Note: the PDK is modified. The flow below ran on ASAP7 with modified .lib files, in which the cells' delays, pin capacitances and power were randomly rescaled. The results are therefore not those of the original ASAP7. The other PDK files (.lef, .gds, wire RC) are unchanged.

$ cat src/rtl/alu_arbiter.sv
// alu_arbiter: round-robin sharing of one ALU between two requesters with per-requester response slots.
// Optional ALU ownership lock for carry-chained sequences: define ALU_ARB_LOCK_EN.
module alu_arbiter #(
   parameter int DATA_W    = 8,
   parameter int FUNSEL_W  = 4,
   parameter int FLAG_W    = 4,
   parameter int INIT_PRIO = 0
) (
   input  logic                clk,
   input  logic                rst_n,
   input  logic                r0_valid,
   output logic                r0_ready,
   input  logic [FUNSEL_W-1:0] r0_fun_sel,
   input  logic [DATA_W-1:0]   r0_a,
   input  logic [DATA_W-1:0]   r0_b,
   input  logic                r0_lock,
   output logic                r0_rsp_valid,
   input  logic                r0_rsp_ready,
   output logic [DATA_W-1:0]   r0_rsp_out,
   output logic [FLAG_W-1:0]   r0_rsp_flags,
   input  logic                r1_valid,
   output logic                r1_ready,
   input  logic [FUNSEL_W-1:0] r1_fun_sel,
   input  logic [DATA_W-1:0]   r1_a,
   input  logic [DATA_W-1:0]   r1_b,
   input  logic                r1_lock,
   output logic                r1_rsp_valid,
   input  logic                r1_rsp_ready,
   output logic [DATA_W-1:0]   r1_rsp_out,
   output logic [FLAG_W-1:0]   r1_rsp_flags,
   output logic [FUNSEL_W-1:0] alu_fun_sel,
   output logic [DATA_W-1:0]   alu_a,
   output logic [DATA_W-1:0]   alu_b,
   input  logic [DATA_W-1:0]   alu_out,
   input  logic [FLAG_W-1:0]   alu_flags,
   output logic                owner
);
   typedef enum logic [1:0] {ARB, OWN0, OWN1} state_t;
   localparam logic P_INIT = INIT_PRIO[0];
   state_t              r_state, w_next;
   logic                r_owner, r_first;
   logic [FUNSEL_W-1:0] r_fun;
   logic [DATA_W-1:0]   r_a, r_b;
   logic                r_vld0, r_vld1;
   logic [DATA_W-1:0]   r_out0, r_out1;
   logic [FLAG_W-1:0]   r_flg0, r_flg1;
   logic                w_el0, w_el1, w_pick1, w_g0, w_g1;

   assign w_el0   = r0_valid & ~r_vld0;
   assign w_el1   = r1_valid & ~r_vld1;
   // tie winner: INIT_PRIO until the first grant, then whoever was not granted last
   assign w_pick1 = r_first ? P_INIT : ~r_owner;
   assign w_g0    = rst_n & w_el0 & ((r_state == OWN0) | ((r_state == ARB) & (~w_el1 | ~w_pick1)));
   assign w_g1    = rst_n & w_el1 & ((r_state == OWN1) | ((r_state == ARB) & (~w_el0 | w_pick1)));

   assign r0_ready     = w_g0;
   assign r1_ready     = w_g1;
   assign alu_fun_sel  = w_g0 ? r0_fun_sel : w_g1 ? r1_fun_sel : r_fun;
   assign alu_a        = w_g0 ? r0_a : w_g1 ? r1_a : r_a;
   assign alu_b        = w_g0 ? r0_b : w_g1 ? r1_b : r_b;
   assign owner        = r_owner;
   assign r0_rsp_valid = r_vld0;
   assign r1_rsp_valid = r_vld1;
   assign r0_rsp_out   = r_out0;
   assign r1_rsp_out   = r_out1;
   assign r0_rsp_flags = r_flg0;
   assign r1_rsp_flags = r_flg1;

`ifdef ALU_ARB_LOCK_EN
   always_comb begin
      w_next = r_state;
      if (w_g0) w_next = r0_lock ? OWN0 : ARB;
      else if (w_g1) w_next = r1_lock ? OWN1 : ARB;
   end
`else
   logic w_unused_lock;
   assign w_unused_lock = ^{r0_lock, r1_lock};
   always_comb begin
      w_next = ARB;
   end
`endif

   always_ff @(posedge clk or negedge rst_n) begin
      if (!rst_n) begin
         r_state <= ARB;
         r_owner <= P_INIT;
         r_first <= 1'b1;
         r_fun   <= '0;
         r_a     <= '0;
         r_b     <= '0;
         r_vld0  <= 1'b0;
         r_vld1  <= 1'b0;
         r_out0  <= '0;
         r_out1  <= '0;
         r_flg0  <= '0;
         r_flg1  <= '0;
      end else begin
         r_state <= w_next;
         if (w_g0 | w_g1) begin
            r_fun   <= alu_fun_sel;
            r_a     <= alu_a;
            r_b     <= alu_b;
            r_owner <= w_g1;
            r_first <= 1'b0;
         end
         if (w_g0) begin
            r_vld0 <= 1'b1;
            r_out0 <= alu_out;
            r_flg0 <= alu_flags;
         end else if (r0_rsp_ready) r_vld0 <= 1'b0;
         if (w_g1) begin
            r_vld1 <= 1'b1;
            r_out1 <= alu_out;
            r_flg1 <= alu_flags;
         end else if (r1_rsp_ready) r_vld1 <= 1'b0;
      end
   end
endmodule

$ cat config.mk
export PLATFORM = asap7
export DESIGN_NAME = alu_arbiter
export DESIGN_NICKNAME = d
export VERILOG_FILES = /design/src/rtl/alu_arbiter.sv
export SDC_FILE = /design/constraint.sdc
export NUM_CORES = 1
export LEC_CHECK = 0
export BUFFER_PORTS_ARGS = -buffer_cell BUFx2_ASAP7_75t_R
export CORE_ASPECT_RATIO = 0.6
export CORE_UTILIZATION = 40
export CORNER = WC
export DETAILED_ROUTE_END_ITERATION = 8
export PLACE_DENSITY_LB_ADDON = 0.3
export SLEW_MARGIN = 30
export SYNTH_ARGS = -nofsm -noshare
export SYNTH_HDL_FRONTEND = slang
export SYNTH_SLANG_ARGS = --single-unit
export WC_NLDM_LIB_FILES = /design/modified/asap7sc7p5t_AO_RVT_SS_nldm_211120.lib /design/modified/asap7sc7p5t_INVBUF_RVT_SS_nldm_220122.lib /design/modified/asap7sc7p5t_OA_RVT_SS_nldm_211120.lib /design/modified/asap7sc7p5t_SIMPLE_RVT_SS_nldm_211120.lib /design/modified/asap7sc7p5t_SEQ_RVT_SS_nldm_220123.lib
$ cat constraint.sdc
# times in ps, capacitances in fF
create_clock -name clk -period 300 [get_ports clk]
set_clock_uncertainty 15 [all_clocks]
set_input_delay 30 -clock clk [delete_from_list [all_inputs] [get_ports clk]]
set_output_delay 30 -clock clk [all_outputs]
set_load 1 [all_outputs]
$ cat asap7_excerpts/config.mk
# From asap7/config.mk (excerpt)
# A value set with ?= is a default, which the design's own settings replace.
export DONT_USE_CELLS          = *x1p*_ASAP7* *xp*_ASAP7*
export DONT_USE_CELLS          += SDF* ICG*
export PLACE_DENSITY ?= 0.60
export MIN_ROUTING_LAYER       ?= M2
export MIN_CLK_ROUTING_LAYER   ?= M4
export MAX_ROUTING_LAYER       ?= M7
$ cat asap7_excerpts/tech.lef
# From asap7/lef/asap7_tech_1x_201209.lef (excerpt)
LAYER M1
  TYPE ROUTING ;
  DIRECTION VERTICAL ;
  PITCH 0.036 ;
  WIDTH 0.018 ;
END M1
LAYER M2
  TYPE ROUTING ;
  DIRECTION HORIZONTAL ;
  WIDTH 0.018 ;
  PITCH 0.045 0.036 ;
END M2
LAYER M3
  TYPE ROUTING ;
  DIRECTION VERTICAL ;
  PITCH 0.036 ;
  WIDTH 0.018 ;
END M3
LAYER M4
  TYPE ROUTING ;
  DIRECTION HORIZONTAL ;
  PITCH 0.048 ;
  WIDTH 0.024 ;
END M4
LAYER M5
  TYPE ROUTING ;
  DIRECTION VERTICAL ;
  PITCH 0.048 ;
  WIDTH 0.024 ;
END M5
LAYER M6
  TYPE ROUTING ;
  DIRECTION HORIZONTAL ;
  PITCH 0.064 ;
  WIDTH 0.032 ;
END M6
LAYER M7
  TYPE ROUTING ;
  DIRECTION VERTICAL ;
  PITCH 0.064 ;
  WIDTH 0.032 ;
  TYPE ROUTING ;
  DIRECTION VERTICAL ;
END M7
# From asap7/lef/asap7sc7p5t_28_R_1x_220121a.lef (excerpt)
SITE asap7sc7p5t
  CLASS CORE ;
  SIZE 0.054 BY 0.270 ;
END asap7sc7p5t
$ cat asap7_excerpts/setRC.tcl
# From asap7/setRC.tcl (excerpt)
# kohm/um and fF/um, for estimates until the routed wires are extracted.
set_layer_rc -layer M2 -resistance 4.62311E-02 -capacitance 1.84542E-01
set_layer_rc -layer M3 -resistance 3.63251E-02 -capacitance 1.53955E-01
set_layer_rc -layer M4 -resistance 2.03083E-02 -capacitance 1.89434E-01
set_layer_rc -layer M5 -resistance 1.93005E-02 -capacitance 1.71593E-01
set_layer_rc -layer M6 -resistance 1.18619E-02 -capacitance 1.76146E-01
set_layer_rc -layer M7 -resistance 1.25311E-02 -capacitance 1.47030E-01
set_wire_rc -signal -resistance 3.23151E-02 -capacitance 1.73323E-01
set_wire_rc -clock -resistance 5.13971E-02 -capacitance 1.44549E-01
$ cat asap7_excerpts/modified/cells.lib
/* modified .lib: these are not the original PDK's values */
/* An excerpt, not the whole library; the values are the modified ones that the flow read. It holds,
   for a selection of cell families, the type with the most instances after synthesis of run 1. It
   also covers part of the worst setup path after layout of run 1. Some of that path's arcs have
   their delay table, with only the index points near the path's slews and loads. Where several
   tables fit an arc's edges, the slowest sets its delay; tables that set no delay on this path are
   left out. Further tables are examples, with their first few index points only. Units and nominal
   conditions, the same in each file, are given once. Everything else is left out. */
/* /design/modified/asap7sc7p5t_AO_RVT_SS_nldm_211120.lib (modified) */
library (asap7sc7p5t_AO_RVT_SS_nldm_211120) {
  delay_model : table_lookup;
  capacitive_load_unit (1,ff);
  leakage_power_unit : "1pW";
  time_unit : "1ps";
  voltage_unit : "1V";
  input_threshold_pct_fall : 50;
  input_threshold_pct_rise : 50;
  nom_voltage : 0.63;
  output_threshold_pct_fall : 50;
  output_threshold_pct_rise : 50;
  slew_lower_threshold_pct_fall : 10;
  slew_lower_threshold_pct_rise : 10;
  slew_upper_threshold_pct_fall : 90;
  slew_upper_threshold_pct_rise : 90;
  lu_table_template (delay_template_7x7_x1) {
    variable_1 : input_net_transition;
    variable_2 : total_output_net_capacitance;
  }
  power_lut_template (power_template_7x7_x1) {
    variable_1 : input_transition_time;
    variable_2 : total_output_net_capacitance;
  }
  cell (AO21x1_ASAP7_75t_R) {
    area : 0.08748;
    leakage_power () {
      value : 829.696;
    }
    pin (Y) {
      direction : output;
      function : "(A1 * A2) + (B)";
      timing () {
        related_pin : "A2";
        timing_sense : positive_unate;
        timing_type : combinational;
        cell_fall (delay_template_7x7_x1) {
          index_1 ("20, 40");
          index_2 ("0.72, 1.44, 2.88");
          values ( \
            "19.9479, 22.7385, 27.5612", \
            "23.4558, 26.2096, 31.0448" \
          );
        }
      }
      internal_power () {
        related_pin : "B";
        when : "(!A1 * !A2)";
        rise_power (power_template_7x7_x1) {
          index_1 ("5, 10, 20");
          index_2 ("0.72, 1.44");
          values ( \
            "0.118071, 0.121945", \
            "0.114651, 0.118674", \
            "0.108363, 0.111923" \
          );
        }
      }
    }
    pin (A1) {
      direction : input;
      capacitance : 0.596827;
    }
    pin (A2) {
      direction : input;
      capacitance : 0.612772;
    }
    pin (B) {
      direction : input;
      capacitance : 0.613804;
    }
  }
}
/* /design/modified/asap7sc7p5t_INVBUF_RVT_SS_nldm_220122.lib (modified) */
library (asap7sc7p5t_INVBUF_RVT_SS_nldm_211120) {
  lu_table_template (delay_template_7x7_x1) {
    variable_1 : input_net_transition;
    variable_2 : total_output_net_capacitance;
  }
  cell (BUFx12f_ASAP7_75t_R) {
    area : 0.26244;
    pin (Y) {
      direction : output;
      function : "A";
      timing () {
        related_pin : "A";
        timing_sense : positive_unate;
        timing_type : combinational;
        cell_fall (delay_template_7x7_x1) {
          index_1 ("20, 40");
          index_2 ("11.52, 23.04, 46.08");
          values ( \
            "24.4051, 28.7578, 36.442", \
            "29.5994, 33.9798, 41.6786" \
          );
        }
      }
    }
    pin (A) {
      direction : input;
      capacitance : 2.8938;
    }
  }
  cell (BUFx2_ASAP7_75t_R) {
    area : 0.0729;
    leakage_power () {
      value : 1452.14;
    }
    pin (Y) {
      direction : output;
      function : "A";
      timing () {
        related_pin : "A";
        timing_sense : positive_unate;
        timing_type : combinational;
        cell_fall (delay_template_7x7_x1) {
          index_1 ("5, 10, 20");
          index_2 ("1.44, 2.88, 5.76");
          values ( \
            "20.7676, 24.253, 30.1777", \
            "22.0067, 25.4808, 31.4139", \
            "24.7188, 28.2052, 34.1304" \
          );
        }
      }
    }
    pin (A) {
      direction : input;
      capacitance : 0.673645;
    }
  }
  cell (INVx1_ASAP7_75t_R) {
    area : 0.04374;
    leakage_power () {
      value : 431.366;
    }
    pin (Y) {
      direction : output;
      function : "!A";
      timing () {
        related_pin : "A";
        timing_sense : negative_unate;
        timing_type : combinational;
        cell_rise (delay_template_7x7_x1) {
          index_1 ("5, 10, 20");
          index_2 ("0.72, 1.44");
          values ( \
            "9.83667, 14.4771", \
            "11.5884, 16.2608", \
            "15.0579, 19.8285" \
          );
        }
      }
    }
    pin (A) {
      direction : input;
      capacitance : 0.665581;
    }
  }
}
/* /design/modified/asap7sc7p5t_OA_RVT_SS_nldm_211120.lib (modified) */
library (asap7sc7p5t_OA_RVT_SS_nldm_211120) {
  lu_table_template (delay_template_7x7_x1) {
    variable_1 : input_net_transition;
    variable_2 : total_output_net_capacitance;
  }
  power_lut_template (power_template_7x7_x1) {
    variable_1 : input_transition_time;
    variable_2 : total_output_net_capacitance;
  }
  cell (OA21x2_ASAP7_75t_R) {
    area : 0.10206;
    pin (Y) {
      direction : output;
      function : "(A1 * B) + (A2 * B)";
      timing () {
        related_pin : "A1";
        timing_sense : positive_unate;
        timing_type : combinational;
        cell_fall (delay_template_7x7_x1) {
          index_1 ("5, 10, 20");
          index_2 ("5.76, 11.52");
          values ( \
            "26.6728, 34.6728", \
            "27.3318, 35.3547", \
            "28.5534, 36.5805" \
          );
        }
      }
    }
    pin (A1) {
      direction : input;
      capacitance : 0.471965;
    }
    pin (A2) {
      direction : input;
      capacitance : 0.49949;
    }
    pin (B) {
      direction : input;
      capacitance : 0.489079;
    }
  }
  cell (OA22x2_ASAP7_75t_R) {
    area : 0.1458;
    leakage_power () {
      value : 2121.36;
    }
    pin (Y) {
      direction : output;
      function : "(A1 * B1) + (A1 * B2) + (A2 * B1) + (A2 * B2)";
      timing () {
        related_pin : "B2";
        timing_sense : positive_unate;
        timing_type : combinational;
        when : "(A1 * !A2 * !B1)";
        cell_fall (delay_template_7x7_x1) {
          index_1 ("5, 10, 20, 40");
          index_2 ("1.44, 2.88");
          values ( \
            "20.9587, 23.9448", \
            "21.661, 24.6473", \
            "23.1801, 26.1632", \
            "26.671, 29.5705" \
          );
        }
      }
      internal_power () {
        related_pin : "B2";
        when : "(!A1 * A2 * !B1)";
        rise_power (power_template_7x7_x1) {
          index_1 ("5, 10");
          index_2 ("1.44, 2.88, 5.76");
          values ( \
            "0.191971, 0.200259, 0.208217", \
            "0.18951, 0.197463, 0.20561" \
          );
        }
      }
    }
    pin (A1) {
      direction : input;
      capacitance : 0.465068;
    }
    pin (A2) {
      direction : input;
      capacitance : 0.500166;
    }
    pin (B1) {
      direction : input;
      capacitance : 0.42389;
    }
    pin (B2) {
      direction : input;
      capacitance : 0.472273;
    }
  }
}
/* /design/modified/asap7sc7p5t_SIMPLE_RVT_SS_nldm_211120.lib (modified) */
library (asap7sc7p5t_SIMPLE_RVT_SS_nldm_211120) {
  lu_table_template (delay_template_7x7_x1) {
    variable_1 : input_net_transition;
    variable_2 : total_output_net_capacitance;
  }
  cell (AND2x2_ASAP7_75t_R) {
    area : 0.08748;
    pin (Y) {
      direction : output;
      function : "(A * B)";
      timing () {
        related_pin : "B";
        timing_sense : positive_unate;
        timing_type : combinational;
        cell_fall (delay_template_7x7_x1) {
          index_1 ("5, 10, 20");
          index_2 ("1.44, 2.88, 5.76");
          values ( \
            "21.3599, 24.8946, 30.8364", \
            "22.6001, 26.1274, 32.0975", \
            "25.2814, 28.807, 34.7908" \
          );
        }
      }
    }
    pin (A) {
      direction : input;
      capacitance : 0.429596;
    }
    pin (B) {
      direction : input;
      capacitance : 0.470772;
    }
  }
  cell (AND2x4_ASAP7_75t_R) {
    area : 0.1458;
    leakage_power () {
      value : 3613.54;
    }
    pin (Y) {
      direction : output;
      function : "(A * B)";
    }
    pin (A) {
      direction : input;
      capacitance : 0.9147;
    }
    pin (B) {
      direction : input;
      capacitance : 0.878278;
    }
  }
  cell (NAND2x1_ASAP7_75t_R) {
    area : 0.08748;
    leakage_power () {
      value : 1050.5;
    }
    pin (Y) {
      direction : output;
      function : "(!A) + (!B)";
      timing () {
        related_pin : "A";
        timing_sense : negative_unate;
        timing_type : combinational;
        cell_rise (delay_template_7x7_x1) {
          index_1 ("5, 10");
          index_2 ("0.72, 1.44, 2.88");
          values ( \
            "11.1712, 14.7134, 21.6486", \
            "12.3983, 15.9709, 22.9349" \
          );
        }
      }
    }
    pin (A) {
      direction : input;
      capacitance : 1.17462;
    }
    pin (B) {
      direction : input;
      capacitance : 1.17404;
    }
  }
  cell (NOR2x1_ASAP7_75t_R) {
    area : 0.08748;
    leakage_power () {
      value : 1460.73;
    }
    pin (Y) {
      direction : output;
      function : "(!A * !B)";
      timing () {
        related_pin : "A";
        timing_sense : negative_unate;
        timing_type : combinational;
        cell_rise (delay_template_7x7_x1) {
          index_1 ("5, 10, 20");
          index_2 ("0.72, 1.44");
          values ( \
            "7.80903, 10.4131", \
            "8.72301, 11.3464", \
            "10.3052, 12.9482" \
          );
        }
      }
    }
    pin (A) {
      direction : input;
      capacitance : 1.07183;
    }
    pin (B) {
      direction : input;
      capacitance : 1.08945;
    }
  }
  cell (OR3x2_ASAP7_75t_R) {
    area : 0.10206;
    leakage_power () {
      value : 1460.8;
    }
    pin (Y) {
      direction : output;
      function : "(A) + (B) + (C)";
      timing () {
        related_pin : "A";
        timing_sense : positive_unate;
        timing_type : combinational;
        cell_rise (delay_template_7x7_x1) {
          index_1 ("5, 10");
          index_2 ("1.44, 2.88, 5.76");
          values ( \
            "16.2193, 20.0613, 27.1228", \
            "17.5151, 21.3148, 28.3936" \
          );
        }
      }
    }
    pin (A) {
      direction : input;
      capacitance : 0.720159;
    }
    pin (B) {
      direction : input;
      capacitance : 0.666476;
    }
    pin (C) {
      direction : input;
      capacitance : 0.705168;
    }
  }
  cell (TIEHIx1_ASAP7_75t_R) {
    area : 0.04374;
    leakage_power () {
      value : 0.936672;
    }
    pin (H) {
      direction : output;
      function : "1";
    }
  }
}
/* /design/modified/asap7sc7p5t_SEQ_RVT_SS_nldm_220123.lib (modified) */
library (asap7sc7p5t_SEQ_RVT_SS_nldm_220123) {
  lu_table_template (delay_template_7x7) {
    variable_1 : input_net_transition;
    variable_2 : total_output_net_capacitance;
  }
  power_lut_template (passive_power_template_7x1) {
    variable_1 : input_transition_time;
  }
  cell (DFFASRHQNx1_ASAP7_75t_R) {
    area : 0.37908;
    leakage_power () {
      value : 2482.72;
    }
    pin (QN) {
      direction : output;
      function : "IQN";
      timing () {
        related_pin : "CLK";
        timing_sense : non_unate;
        timing_type : rising_edge;
        cell_fall (delay_template_7x7) {
          index_1 ("10, 20, 40");
          index_2 ("0.72, 1.44");
          values ( \
            "41.9105, 46.6913", \
            "43.7983, 48.5671", \
            "47.32, 52.0883" \
          );
        }
      }
    }
    pin (CLK) {
      direction : input;
      capacitance : 0.503419;
      internal_power () {
        when : "(!D * !RESETN * !SETN * !QN)";
        rise_power (passive_power_template_7x1) {
          index_1 ("5, 10, 20");
          values ( \
            "0.193164, 0.191733, 0.189467" \
          );
        }
      }
    }
    pin (D) {
      direction : input;
      capacitance : 0.612261;
    }
    pin (RESETN) {
      direction : input;
      capacitance : 0.816669;
    }
    pin (SETN) {
      direction : input;
      capacitance : 1.19064;
    }
    ff (IQN,IQNN) {
      clear : "!SETN";
      clocked_on : "CLK";
      next_state : "!D";
      preset : "!RESETN";
    }
  }
}
Results with the modified .lib:
### The excerpt's cells in the synthesized netlist of run 1

Cells by type
* DFFASRHQNx1: count 48, area of all instances 18.196 µm²
* OA22x2: count 40, area of all instances 5.832 µm²
* AO21x1: count 37, area of all instances 3.237 µm²
* NOR2x1: count 32, area of all instances 2.799 µm²
* INVx1: count 29, area of all instances 1.268 µm²
* AND2x4: count 9, area of all instances 1.312 µm²
* BUFx2: count 9, area of all instances 0.656 µm²
* BUFx12f: count 4, area of all instances 1.050 µm²
* AND2x2: count 4, area of all instances 0.350 µm²
* OA21x2: count 1, area of all instances 0.102 µm²
* OR3x2: count 1, area of all instances 0.102 µm²
* NAND2x1: count 1, area of all instances 0.087 µm²
* TIEHIx1: count 1, area of all instances 0.044 µm²
* types not in the excerpt (9): count 19, area of all instances 1.939 µm²
* all cells: count 235, area of all instances 36.975 µm²

### Slew, load and delay along the final worst setup path of run 1

With extracted wires. A load is pins plus wire; the timer also models wire resistance, so a delay can differ from the table's value at that load.

* kind: register -> output
* launch clock arrival: 64.6 ps

Arcs
* DFFASRHQNx1: pins CLK -> QN, edges rise -> fall, wire delay to the input 0.0 ps, input transition 36.6 ps, output load 1.42 fF, cell delay 51.3 ps
* BUFx3: pins A -> Y, edges fall -> fall, wire delay to the input 0.1 ps, input transition 22.6 ps, output load 1.55 fF, cell delay 23.4 ps
* AND2x2: pins B -> Y, edges fall -> fall, wire delay to the input 0.2 ps, input transition 9.7 ps, output load 0.51 fF, cell delay 20.3 ps
* OA21x2: pins A1 -> Y, edges fall -> fall, wire delay to the input 0.0 ps, input transition 8.3 ps, output load 6.08 fF, cell delay 27.2 ps
* BUFx12f: pins A -> Y, edges fall -> fall, wire delay to the input 0.6 ps, input transition 22.4 ps, output load 28.81 fF, cell delay 28.3 ps
* AO21x1: pins A2 -> Y, edges fall -> fall, wire delay to the input 6.5 ps, input transition 33.9 ps, output load 1.17 fF, cell delay 24.1 ps
* OA22x2: pins B2 -> Y, edges fall -> fall, wire delay to the input 0.0 ps, input transition 12.0 ps, output load 0.90 fF, cell delay 20.8 ps
* BUFx2: pins A -> Y, edges fall -> fall, wire delay to the input 0.1 ps, input transition 8.4 ps, output load 1.17 fF, cell delay 20.9 ps

* data arrival time: 288.5 ps
* required time: 255.0 ps
* path slack: -33.5 ps

Results with the modified .lib:
==> flow_summary.yaml, run 1 <==
global_route:
  grt.total_usage_pct: 8.596
  first_global_vias: 3348
  grt_first_pass_wirelength_um: 1513
  maximum_number_of_pins_on_one_net_before_global_route_repair: 29
  grt_overflow_total: 0
floorplan:
  rows: 27
  core-area_um2: 90.15
  die_h_um: 9.447
  die_extent_in_x_um: 14.41
  num_io_pins: 109
  start_util_pct: 41.02
  dieArea_um2: 136.2
drt:
  totalWireLength_um: 932
  firstDrtPassIters: 3
  avgRoutedWirePerCell_um: 1.726
  first_iter_violations: 52
  m2Wirelength_um: 367
  dr_wl_m4_um: 89
  dr_vias: 3219
  via_cell_ratio: 5.961
  detail_route.drc_violations: 0
  antenna_violating_nets_post_route: 0
  wl_m3_um: 431
critical_path:
  setup_slack_of_the_worst_register_to_register_path_ps: 7
  reg2reg_from: "r_first$_DFFE_PN1P_"
  critical_path_arrival_ps: 289
  critical_path_peak_fanout: 28
  worstSetupStartpoint: "owner$_DFFE_PN0P_"
  criticalPathCategory: "reg -> out"
  reg2reg_depth: 7
  r2r-end: "r0_rsp_out[7]$_DFFE_PN0P_"
  worst_setup_path_end_kind: "primary output"
  timing.critical_path.from_type: "flop"
  crit_required_ps: 255
synthesis:
  synth_comb_area_leader: "compound AO/OA/AOI/OAI gates"
  yosysTopAreaCell: "DFFASRHQNx1_ASAP7_75t_R"
  synth_xor_xnor_area_share_pct: 0
  synth_cells: 235
  synth-seq-area-share_pct: 49.21
  yosysWarnings: 1
  avgSynthCellArea_um2: 0.1573
  synth.cell_area_um2: 36.98
  compound_gate_portion_of_the_synthesized_area_pct: 27.60
  synth_simple_gate_area_share_pct: 13.33
  yosysTopAreaCellShare_pct: 49.21
  synth_adder_area_share_pct: 0
  post_synth_cell_types: 22
  ys_top_cells_by_area: "DFFASRHQNx1_ASAP7_75t_R 49%, OA22x2_ASAP7_75t_R 16%, AO21x1_ASAP7_75t_R 8.8%"
  ys_ff_latch: 48
flow_run:
  maxCapViolations: 0
cts:
  worst_skew_pair.late_latency_ps: 65
  tritoncts.num_buffers: 5
  clock_sink_count: 48
  cts-htree-levels: 2
  cts-root-to-sink-buffers: 2
  tritoncts: "done"
  clockRootBuffer: "BUFx4_ASAP7_75t_R"
  path_clk_slew_ps: 37
power_and_ir_drop:
  p_leak_uw: 0.4387
  cellPowerDensity_mw_per_mm2: 11630
  vdd_ir_drop_max_uv: 3191
  design_power_total_uw: 655.3
timing:
  finalSetupTns_ps: -618.5
  final-setup-viol-count: 21
  fin_worst_hold_slack_ps: 7.721
  relSlewSlack_pct: 51.50
  unrepaired_setup_endpoints_after_global_routing: "true"
  slew_viol_final: 0
  worst_pin_slew_ps: 155.2
  hold_viol: 0
  finalWorstPathRequiredPeriod_ps: 333.5
  period_share_pct: 111.2
  fmaxAchievable_ghz: 2.998
  setup_slack_ps: -33.53
finish:
  fraction_of_layout_instances_using_a_drive_strength_above_1_pct: 59.05
  layout.nets: 545
  fin_area_um2: 56.37
  num_antenna_cells: 0
  syn2layout_area_growth_pct: 52.44
hold_path:
  min-delay-path-class: "in -> async"
place:
  dp_worst_setup_slack_ps: 26.97
  count_of_port_buffers_added_during_placement: 106
  placed_cell_area_um2: 47.04
  globalplace.congestion: 0.5326
  dpl.hpwl_um: 579.5
status:
  violations: "negative setup slack"
  outcome: "complete, but fails checks"
## layer usage
| metal | track usage, % | up-vias | part of all wire [%] |
|---|---|---|---|
| M4 | 3.546 | 54 | 9.5 |
| M3 | 16.74 | 202 | 46 |
| M7 | 0 | - | 0 |
| M6 | 0 | 0 | 0 |
| M5 | 2.744 | 0 | 4.7 |
| M1 | - | 1240 | - |
| M2 | 19.00 | 1723 | 39 |
## report_power, final
| part | internal [uW] | switching (uW) |
|---|---|---|
| Combinational | 223 | 127 |
| Sequential | 187 | 26.5 |
| Clock | 36.6 | 55.0 |
## cell usage in the layout (no fill, tap or decap), types with 9 or more instances in the layout
master                   count
BUFx3_ASAP7_75t_R           21
DFFASRHQNx1_ASAP7_75t_R     48
BUFx2_ASAP7_75t_R          182
OA22x2_ASAP7_75t_R          40
INVx1_ASAP7_75t_R           29
NOR2x1_ASAP7_75t_R          32
AO21x1_ASAP7_75t_R          37
AND2x4_ASAP7_75t_R           9
TIEHIx1_ASAP7_75t_R         48
AO21x2_ASAP7_75t_R           9
## final cells by class
type / instances / area, um^2
clock buffer: 6 / 0.7144
clock inverter: 2 / 0.1604
fill: 487 / 33.78
inverter: 31 / 1.516
multi-input combinational: 138 / 15.13
sequential: 48 / 18.20
tap: 54 / 1.575
tie: 48 / 2.100
timing repair buffer: 211 / 16.71
timing repair inverter: 2 / 0.2624
## how the worst max path moves through the flow
stage                     cells past startpoint             end
after floorplan                               7        alu_b[7]
after global placement                        6  alu_fun_sel[1]
after detailed placement                      5        alu_a[4]
after CTS                                     7        alu_a[6]
after global routing                          7        alu_a[6]
final                                         7        alu_a[6]
## metrics by stage
stage,std cells,util [%]
after floorplan,282,-
after global placement,431,52.18
after detailed placement,431,52.18
after CTS,540,62.48
after global routing,540,62.53
final,540,62.53
## cell usage after synthesis (all sizes together)
master / n
OA21: 1
NAND2: 1
AND2: 13
INV: 31
AO21: 46
OA22: 40
AND3: 1
BUF: 17
OR3: 2
TIEHI: 1
OAI21: 1
AND4: 1
DFFASRHQN: 48
NOR2: 32
## state kept, by name (all words and copies together) (netlist names)
| name | flops |
|---|---|
| r_a | 8 |
| r0_rsp_valid | 1 |
| r1_rsp_out | 8 |
| owner | 1 |
| r1_rsp_valid | 1 |
| r_first | 1 |
| r_b | 8 |
| r0_rsp_out | 8 |
| r_fun | 4 |
| r0_rsp_flags | 4 |
| r1_rsp_flags | 4 |
## timing repair
item / CTS / global route
resized for setup: 33 / 2
hold buffers: 89 / 0
cloned: 3 / 0
setup endpoints to repair: 21 / 21
setup buffers: 9 / 0
pin swaps: 2 / 0
hold endpoints to repair: 46 / 0
## kinds of logic after synthesis
kind of cell           count (synthesis)
DFF                                   48
other                                  1
buffers and inverters                 48
AOI/OAI and AO/OA                     88
and+or+nand+nor                       50
## worst max-delay path, stage by stage (launching register included)
cell,delay (ps)
DFFASRHQNx1_ASAP7_75t_R,51
BUFx3_ASAP7_75t_R,23
AND2x2_ASAP7_75t_R,20
OA21x2_ASAP7_75t_R,27
BUFx12f_ASAP7_75t_R,28
AO21x1_ASAP7_75t_R,24
OA22x2_ASAP7_75t_R,21
BUFx2_ASAP7_75t_R,21
Note: power is estimated with default switching activity, not from simulation.
==> run 2, diff against run 1 <==
- BUFFER_PORTS_ARGS: -buffer_cell BUFx2_ASAP7_75t_R -> -buffer_cell BUFx4_ASAP7_75t_R
Results with the modified .lib:
==> run 2 against run 1 <==
The run still ends with negative setup slack unresolved. Die area stayed put. Routed wire length is 7.2% higher. Worst hold slack worse by 5.8 ps. Count of clock-buffer cells in the layout is 1 higher. Register-to-register slack better by 3 ps. Clock power hardly changed. Flip-flop and latch count stayed put. Via count is 2.8% higher.
==> flow_summary.yaml, run 2 (synthesis gave the netlist of run 1 again) <==
power_and_ir_drop:
  cellPowerDensity_mw_per_mm2: 11550
  vdd_ir_drop_max_uv: 2799
  p_leak_uw: 0.5539
timing:
  hold_viol: 0
  worst_pin_slew_ps: 167.1
  setup_slack_ps: -36.11
  final-setup-viol-count: 21
  relSlewSlack_pct: 47.79
  period_share_pct: 112.0
  slew_viol_final: 0
  finalWorstPathRequiredPeriod_ps: 336.1
  fmaxAchievable_ghz: 2.975
  unrepaired_setup_endpoints_after_global_routing: "true"
critical_path:
  reg2reg_depth: 8
  slowest_stage: "DFFASRHQNx1_ASAP7_75t_R"
  crit_required_ps: 255
  criticalPathCategory: "reg -> out"
  setup_slack_of_the_worst_register_to_register_path_ps: 10
  timing.critical_path.from_type: "flop"
  r2r-end: "r1_rsp_out[6]$_DFFE_PN0P_"
  timing.critical_path.slowest_cell_delay_ps: 47
  critical_path_peak_fanout: 7
  critical_path.cell_chain: "AND4x1, OR3x2, BUFx12f, INVx8, AO21x1, OA22x2, BUFx6f"
  crit_buf_inv: 3
  reg2reg_from: "r_first$_DFFE_PN1P_"
  critical_path_arrival_ps: 291
  worst_setup_path_end_kind: "primary output"
  timing.critical_path.max_delay_family: "simple AND/OR/NAND/NOR gates"
drt:
  via_cell_ratio: 6.083
  totalWireLength_um: 999
  firstDrtPassIters: 4
  first_iter_violations: 91
  dr_vias: 3309
  avgRoutedWirePerCell_um: 1.836
  detail_route.drc_violations: 0
  antenna_violating_nets_post_route: 0
place:
  placed_cells: 432
  count_of_port_buffers_added_during_placement: 106
  dpl.hpwl_um: 580.5
  placed_cell_area_um2: 50.26
  globalplace.congestion: 0.5397
floorplan:
  die_extent_in_x_um: 14.41
  num_io_pins: 109
  rows: 27
  core-area_um2: 90.15
  start_util_pct: 41.02
  die_h_um: 9.447
  dieArea_um2: 136.2
finish:
  multi_input_area_um2: 15.19
  final_common_cell: "BUFx4_ASAP7_75t_R"
  final-seq-area_um2: 18.20
  layout.core_utilization_pct: 68.19
  fraction_of_layout_instances_using_a_drive_strength_above_1_pct: 59.39
  layout.nets: 550
  layout.cells.most_common_list: "91 x BUFx4_ASAP7_75t_R, 90 x BUFx2_ASAP7_75t_R, 48 x DFFASRHQNx1_ASAP7_75t_R, 48 x TIEHIx1_ASAP7_75t_R, 40 x OA22x2_ASAP7_75t_R"
  syn2layout_area_growth_pct: 66.25
  num_antenna_cells: 0
  num-fill-cells: 476
  fin_area_um2: 61.47
  finalNonFillerCells: 544
hold_path:
  min-delay-path-class: "in -> reg"
  worstHoldStart: "r0_b[3]"
  min_to: "r_b[3]$_DFFE_PN0P_"
  worst_hold_stages: 3
cts:
  tritoncts.num_buffers: 5
  tritoncts: "done"
  worst_skew_pair.late_latency_ps: 64
  clock_sink_count: 48
  path_clk_slew_ps: 33
  clockRootBuffer: "BUFx4_ASAP7_75t_R"
  cts-root-to-sink-buffers: 2
  cts-htree-levels: 2
global_route:
  grt.total_usage_pct: 8.902
  grt_overflow_total: 0
  first_global_vias: 3157
  maximum_number_of_pins_on_one_net_before_global_route_repair: 30
  grt_first_pass_wirelength_um: 1527
status:
  outcome: "complete, but fails checks"
  violations: "negative setup slack"
flow_run:
  maxCapViolations: 0
-- run 2: worst max path at each step --
stage / to / slack, ps / depth (start not counted) / from
global route: alu_fun_sel[2] / -47 / 7 / r_first$_DFFE_PN1P_
CTS: alu_b[7] / -35 / 7 / r_first$_DFFE_PN1P_
global placement: r0_rsp_out[0]$_DFFE_PN0P_ / 17 / 7 / r1_valid
detailed placement: r0_rsp_out[0]$_DFFE_PN0P_ / 16 / 7 / r1_valid
floorplan: alu_b[7] / 50 / 7 / owner$_DFFE_PN0P_
finish: alu_fun_sel[2] / -36 / 7 / r_first$_DFFE_PN1P_
-- run 2: repair_timing --
| item | in CTS | in global routing |
|---|---|---|
| endpoints found under the hold margin | 35 | 16 |
| pin swaps | 18 | 7 |
| hold buffers | 58 | 20 |
| setup buffers | 14 | 4 |
| setup endpoints to repair | 21 | 24 |
| resized for setup | 65 | 11 |
| gates cloned | 8 | 2 |
-- run 2: report_power, final --
group | switching [uW] | leakage, uW | internal (uW)
Combinational | 135 | 0.471 | 269
Sequential | 26.3 | 0.0711 | 187
Clock | 51.4 | 0.0114 | 40.1
Total | 213 | 0.554 | 496
-- run 2: stage by stage --
stage | worst slack [ps] | TNS, ps | power, uW | hold WS (ps)
2_1_floorplan | 50.09 | 0 | 427.0 | -6.850
3_3_place_gp | 16.51 | 0 | 542.0 | 30.02
3_5_place_dp | 15.87 | 0 | 544.6 | 30.99
4_1_cts | -35.37 | -667.2 | 699.2 | 0.0006939
5_1_grt | -47.26 | -910.6 | 733.7 | 0.05478
6_report | -36.11 | -703.6 | 710.1 | 1.926
-- run 2: tightest hold or removal path, stage by stage --
cell	delay, ps
BUFx2_ASAP7_75t_R	18
BUFx4_ASAP7_75t_R	28
OA22x2_ASAP7_75t_R	19
-- run 2: area by class of cell --
cell class,instances,share of cell area [%]
Clock buffer,7,1.399
Sequential cell,48,29.60
Tap cell,54,2.562
Tie cell,48,3.416
Multi-Input combinational cell,138,24.72
Inverter,31,2.467
Timing Repair Buffer,216,35.44
Timing Repair inverter,2,0.4032
-- run 2: metal layers --
| metal | global-route usage [%] | vias to the layer above | routed length [um] |
|---|---|---|---|
| M7 | 0 | - | 0 |
| M6 | 0 | 0 | 0 |
| M5 | 3.281 | 0 | 47 |
| M4 | 4.266 | 60 | 132 |
| M3 | 15.91 | 261 | 432 |
| M2 | 20.41 | 1739 | 387 |
| M1 | - | 1249 | - |
==> run 3, diff against run 2 <==
- PLACE_DENSITY: default -> 0.68
- PLACE_DENSITY_LB_ADDON: 0.3 -> default
Results with the modified .lib:
==> run 3 against run 2 <==
The flow still finishes with violations (negative setup slack). Maximum frequency increased by 0.77%. Clock power decreased by 0.7%. Count of clock-buffer cells in the layout unchanged. Non-clock buffer count shrank 47. Worst hold slack got worse by 0.38 ps. Via count is 9.4% lower.
==> flow_summary.yaml, run 3 (synthesis gave the netlist of run 1 again) <==
status:
  outcome: "complete, but fails checks"
  violations: "negative setup slack"
floorplan:
  core-area_um2: 90.15
  rows: 27
  dieArea_um2: 136.2
  start_util_pct: 41.02
  die_extent_in_x_um: 14.41
  num_io_pins: 109
  die_h_um: 9.447
critical_path:
  criticalPathCategory: "reg -> out"
  critical_path_peak_fanout: 15
  crit_required_ps: 255
  critical_path_arrival_ps: 289
  timing.critical_path.from_type: "flop"
  reg2reg_depth: 8
  worst_setup_path_end_kind: "primary output"
timing:
  period_share_pct: 111.2
  worst_pin_slew_ps: 160.5
  final-setup-viol-count: 21
  relSlewSlack_pct: 49.84
  slew_viol_final: 0
  finalWorstPathRequiredPeriod_ps: 333.5
  unrepaired_setup_endpoints_after_global_routing: "true"
  hold_viol: 0
  fmaxAchievable_ghz: 2.998
  setup_slack_ps: -33.53
cts:
  clock_sink_count: 48
  worst_skew_pair.late_latency_ps: 63
  cts-root-to-sink-buffers: 2
  tritoncts.num_buffers: 5
  cts-htree-levels: 2
  path_clk_slew_ps: 32
  tritoncts: "done"
  clockRootBuffer: "BUFx4_ASAP7_75t_R"
finish:
  finalNonFillerCells: 497
  num_antenna_cells: 0
  layout.core_utilization_pct: 63.12
  final_common_cell: "BUFx4_ASAP7_75t_R"
  syn2layout_area_growth_pct: 53.90
  fraction_of_layout_instances_using_a_drive_strength_above_1_pct: 55.08
  layout.cells.most_common_list: "90 x BUFx4_ASAP7_75t_R, 51 x BUFx2_ASAP7_75t_R, 48 x DFFASRHQNx1_ASAP7_75t_R, 48 x TIEHIx1_ASAP7_75t_R, 40 x OA22x2_ASAP7_75t_R"
  layout.nets: 503
drt:
  detail_route.drc_violations: 0
  first_iter_violations: 66
  dr_wl_m4_um: 98
  dr_vias: 2999
  totalWireLength_um: 874
  via_cell_ratio: 6.034
  avgRoutedWirePerCell_um: 1.759
  wl_m3_um: 349
  firstDrtPassIters: 2
  m2Wirelength_um: 377
  antenna_violating_nets_post_route: 0
power_and_ir_drop:
  switching_share_pct: 29.89
  design_power_total_uw: 676.2
  share_clk_of_total_power_pct: 13.4
  cellPowerDensity_mw_per_mm2: 11880
  p_comb_share_pct: 55.0
  p_leak_uw: 0.4829
  vdd_ir_drop_max_uv: 3299
  cell_internal_pwr_uw: 473.6
  share_seq_of_total_power_pct: 31.5
  power.net_switching_uw: 202.1
place:
  dp_worst_setup_slack_ps: 16.70
  placed_cells: 433
  globalplace.congestion: 0.5390
  count_of_port_buffers_added_during_placement: 106
  dpl.hpwl_um: 588.7
global_route:
  first_global_vias: 2986
  grt_first_pass_wirelength_um: 1408
  grt_overflow_total: 0
  grt.total_usage_pct: 8.015
  maximum_number_of_pins_on_one_net_before_global_route_repair: 40
hold_path:
  min-delay-path-class: "in -> reg"
  worst_hold_stages: 3
flow_run:
  maxCapViolations: 0
## run 3: cell count changes in the layout (fill, tap and decap cells not counted)
| cell | before | now |
|---|---|---|
| INVx4_ASAP7_75t_R | 0 | 1 |
| INVx5_ASAP7_75t_R | 1 | 0 |
| BUFx8_ASAP7_75t_R | 3 | 2 |
| BUFx16f_ASAP7_75t_R | 1 | 0 |
| BUFx2_ASAP7_75t_R | 90 | 51 |
| BUFx6f_ASAP7_75t_R | 25 | 22 |
| BUFx12f_ASAP7_75t_R | 6 | 3 |
| BUFx4_ASAP7_75t_R | 91 | 90 |
| BUFx4f_ASAP7_75t_R | 4 | 5 |
## run 3: final timing paths
kind / slack, ps / to / from
min in group asynchronous: 9 / owner$_DFFE_PN0P_ / rst_n
max in group asynchronous: 217 / r_fun[3]$_DFFE_PN0P_ / rst_n
worst max-delay path: -34 / alu_fun_sel[0] / r1_rsp_valid$_DFFE_PN0P_
worst min register to register: 42 / r_b[2]$_DFFE_PN0P_ / r_b[2]$_DFFE_PN0P_
worst max register to register: 7 / r0_rsp_out[6]$_DFFE_PN0P_ / owner$_DFFE_PN0P_
worst min-delay path: 2 / r_b[0]$_DFFE_PN0P_ / r0_b[0]
## run 3: routing by layer
layer / track usage, % / share of wire, %
M2: 19.38 / 43
M3: 13.16 / 40
M4: 4.209 / 11
M5: 2.934 / 5.5
M6: 0 / 0
M7: 0 / 0
## run 3: layout make-up
| class | count | area (um^2) |
|---|---|---|
| clock buffers | 7 | 0.8602 |
| fillers | 484 | 33.24 |
| inverters | 31 | 1.516 |
| multi-input cells | 138 | 15.19 |
| flip-flops and latches | 48 | 18.20 |
| well taps | 54 | 1.575 |
| tie cells | 48 | 2.100 |
| repair buffers | 169 | 17.23 |
| repair inverters | 2 | 0.2333 |
## run 3: per-stage QoR
stage               setup TNS, ps  instance area (um^2)  hold slack (ps)
floorplan                       0                 39.03           -6.850
global placement                0                 50.27            30.04
detailed placement              0                 50.27            30.46
CTS                        -619.4                 56.03           0.7646
global route               -834.5                 56.91          0.02524
finish                     -633.0                 56.91            1.550
## run 3: power by group through the flow
stage	Clock (uW)	Combinational [uW]	Sequential [uW]
6_report	90.9	372	213
5_1_grt	95.6	388	216
4_1_cts	91.9	368	213
3_5_place_dp	0	328	217
3_3_place_gp	0	327	216
2_1_floorplan	0	213	214
## run 3: repair_timing
| item | in CTS | in global routing |
|---|---|---|
| setup buffers | 7 | 0 |
| gates cloned | 4 | 0 |
| hold buffers | 36 | 10 |
| endpoints found under the hold margin | 34 | 7 |
| pin swaps | 3 | 0 |
| endpoints found under the setup margin | 21 | 28 |
| gates resized for setup | 52 | 4 |
## run 3: worst max-delay path: stages, from the launching register on
cell	delay, ps
DFFASRHQNx1_ASAP7_75t_R	48
BUFx2_ASAP7_75t_R	24
AND3x1_ASAP7_75t_R	25
OA21x2_ASAP7_75t_R	35
BUFx6f_ASAP7_75t_R	37
NOR2x1_ASAP7_75t_R	13
OA22x2_ASAP7_75t_R	22
BUFx4f_ASAP7_75t_R	19
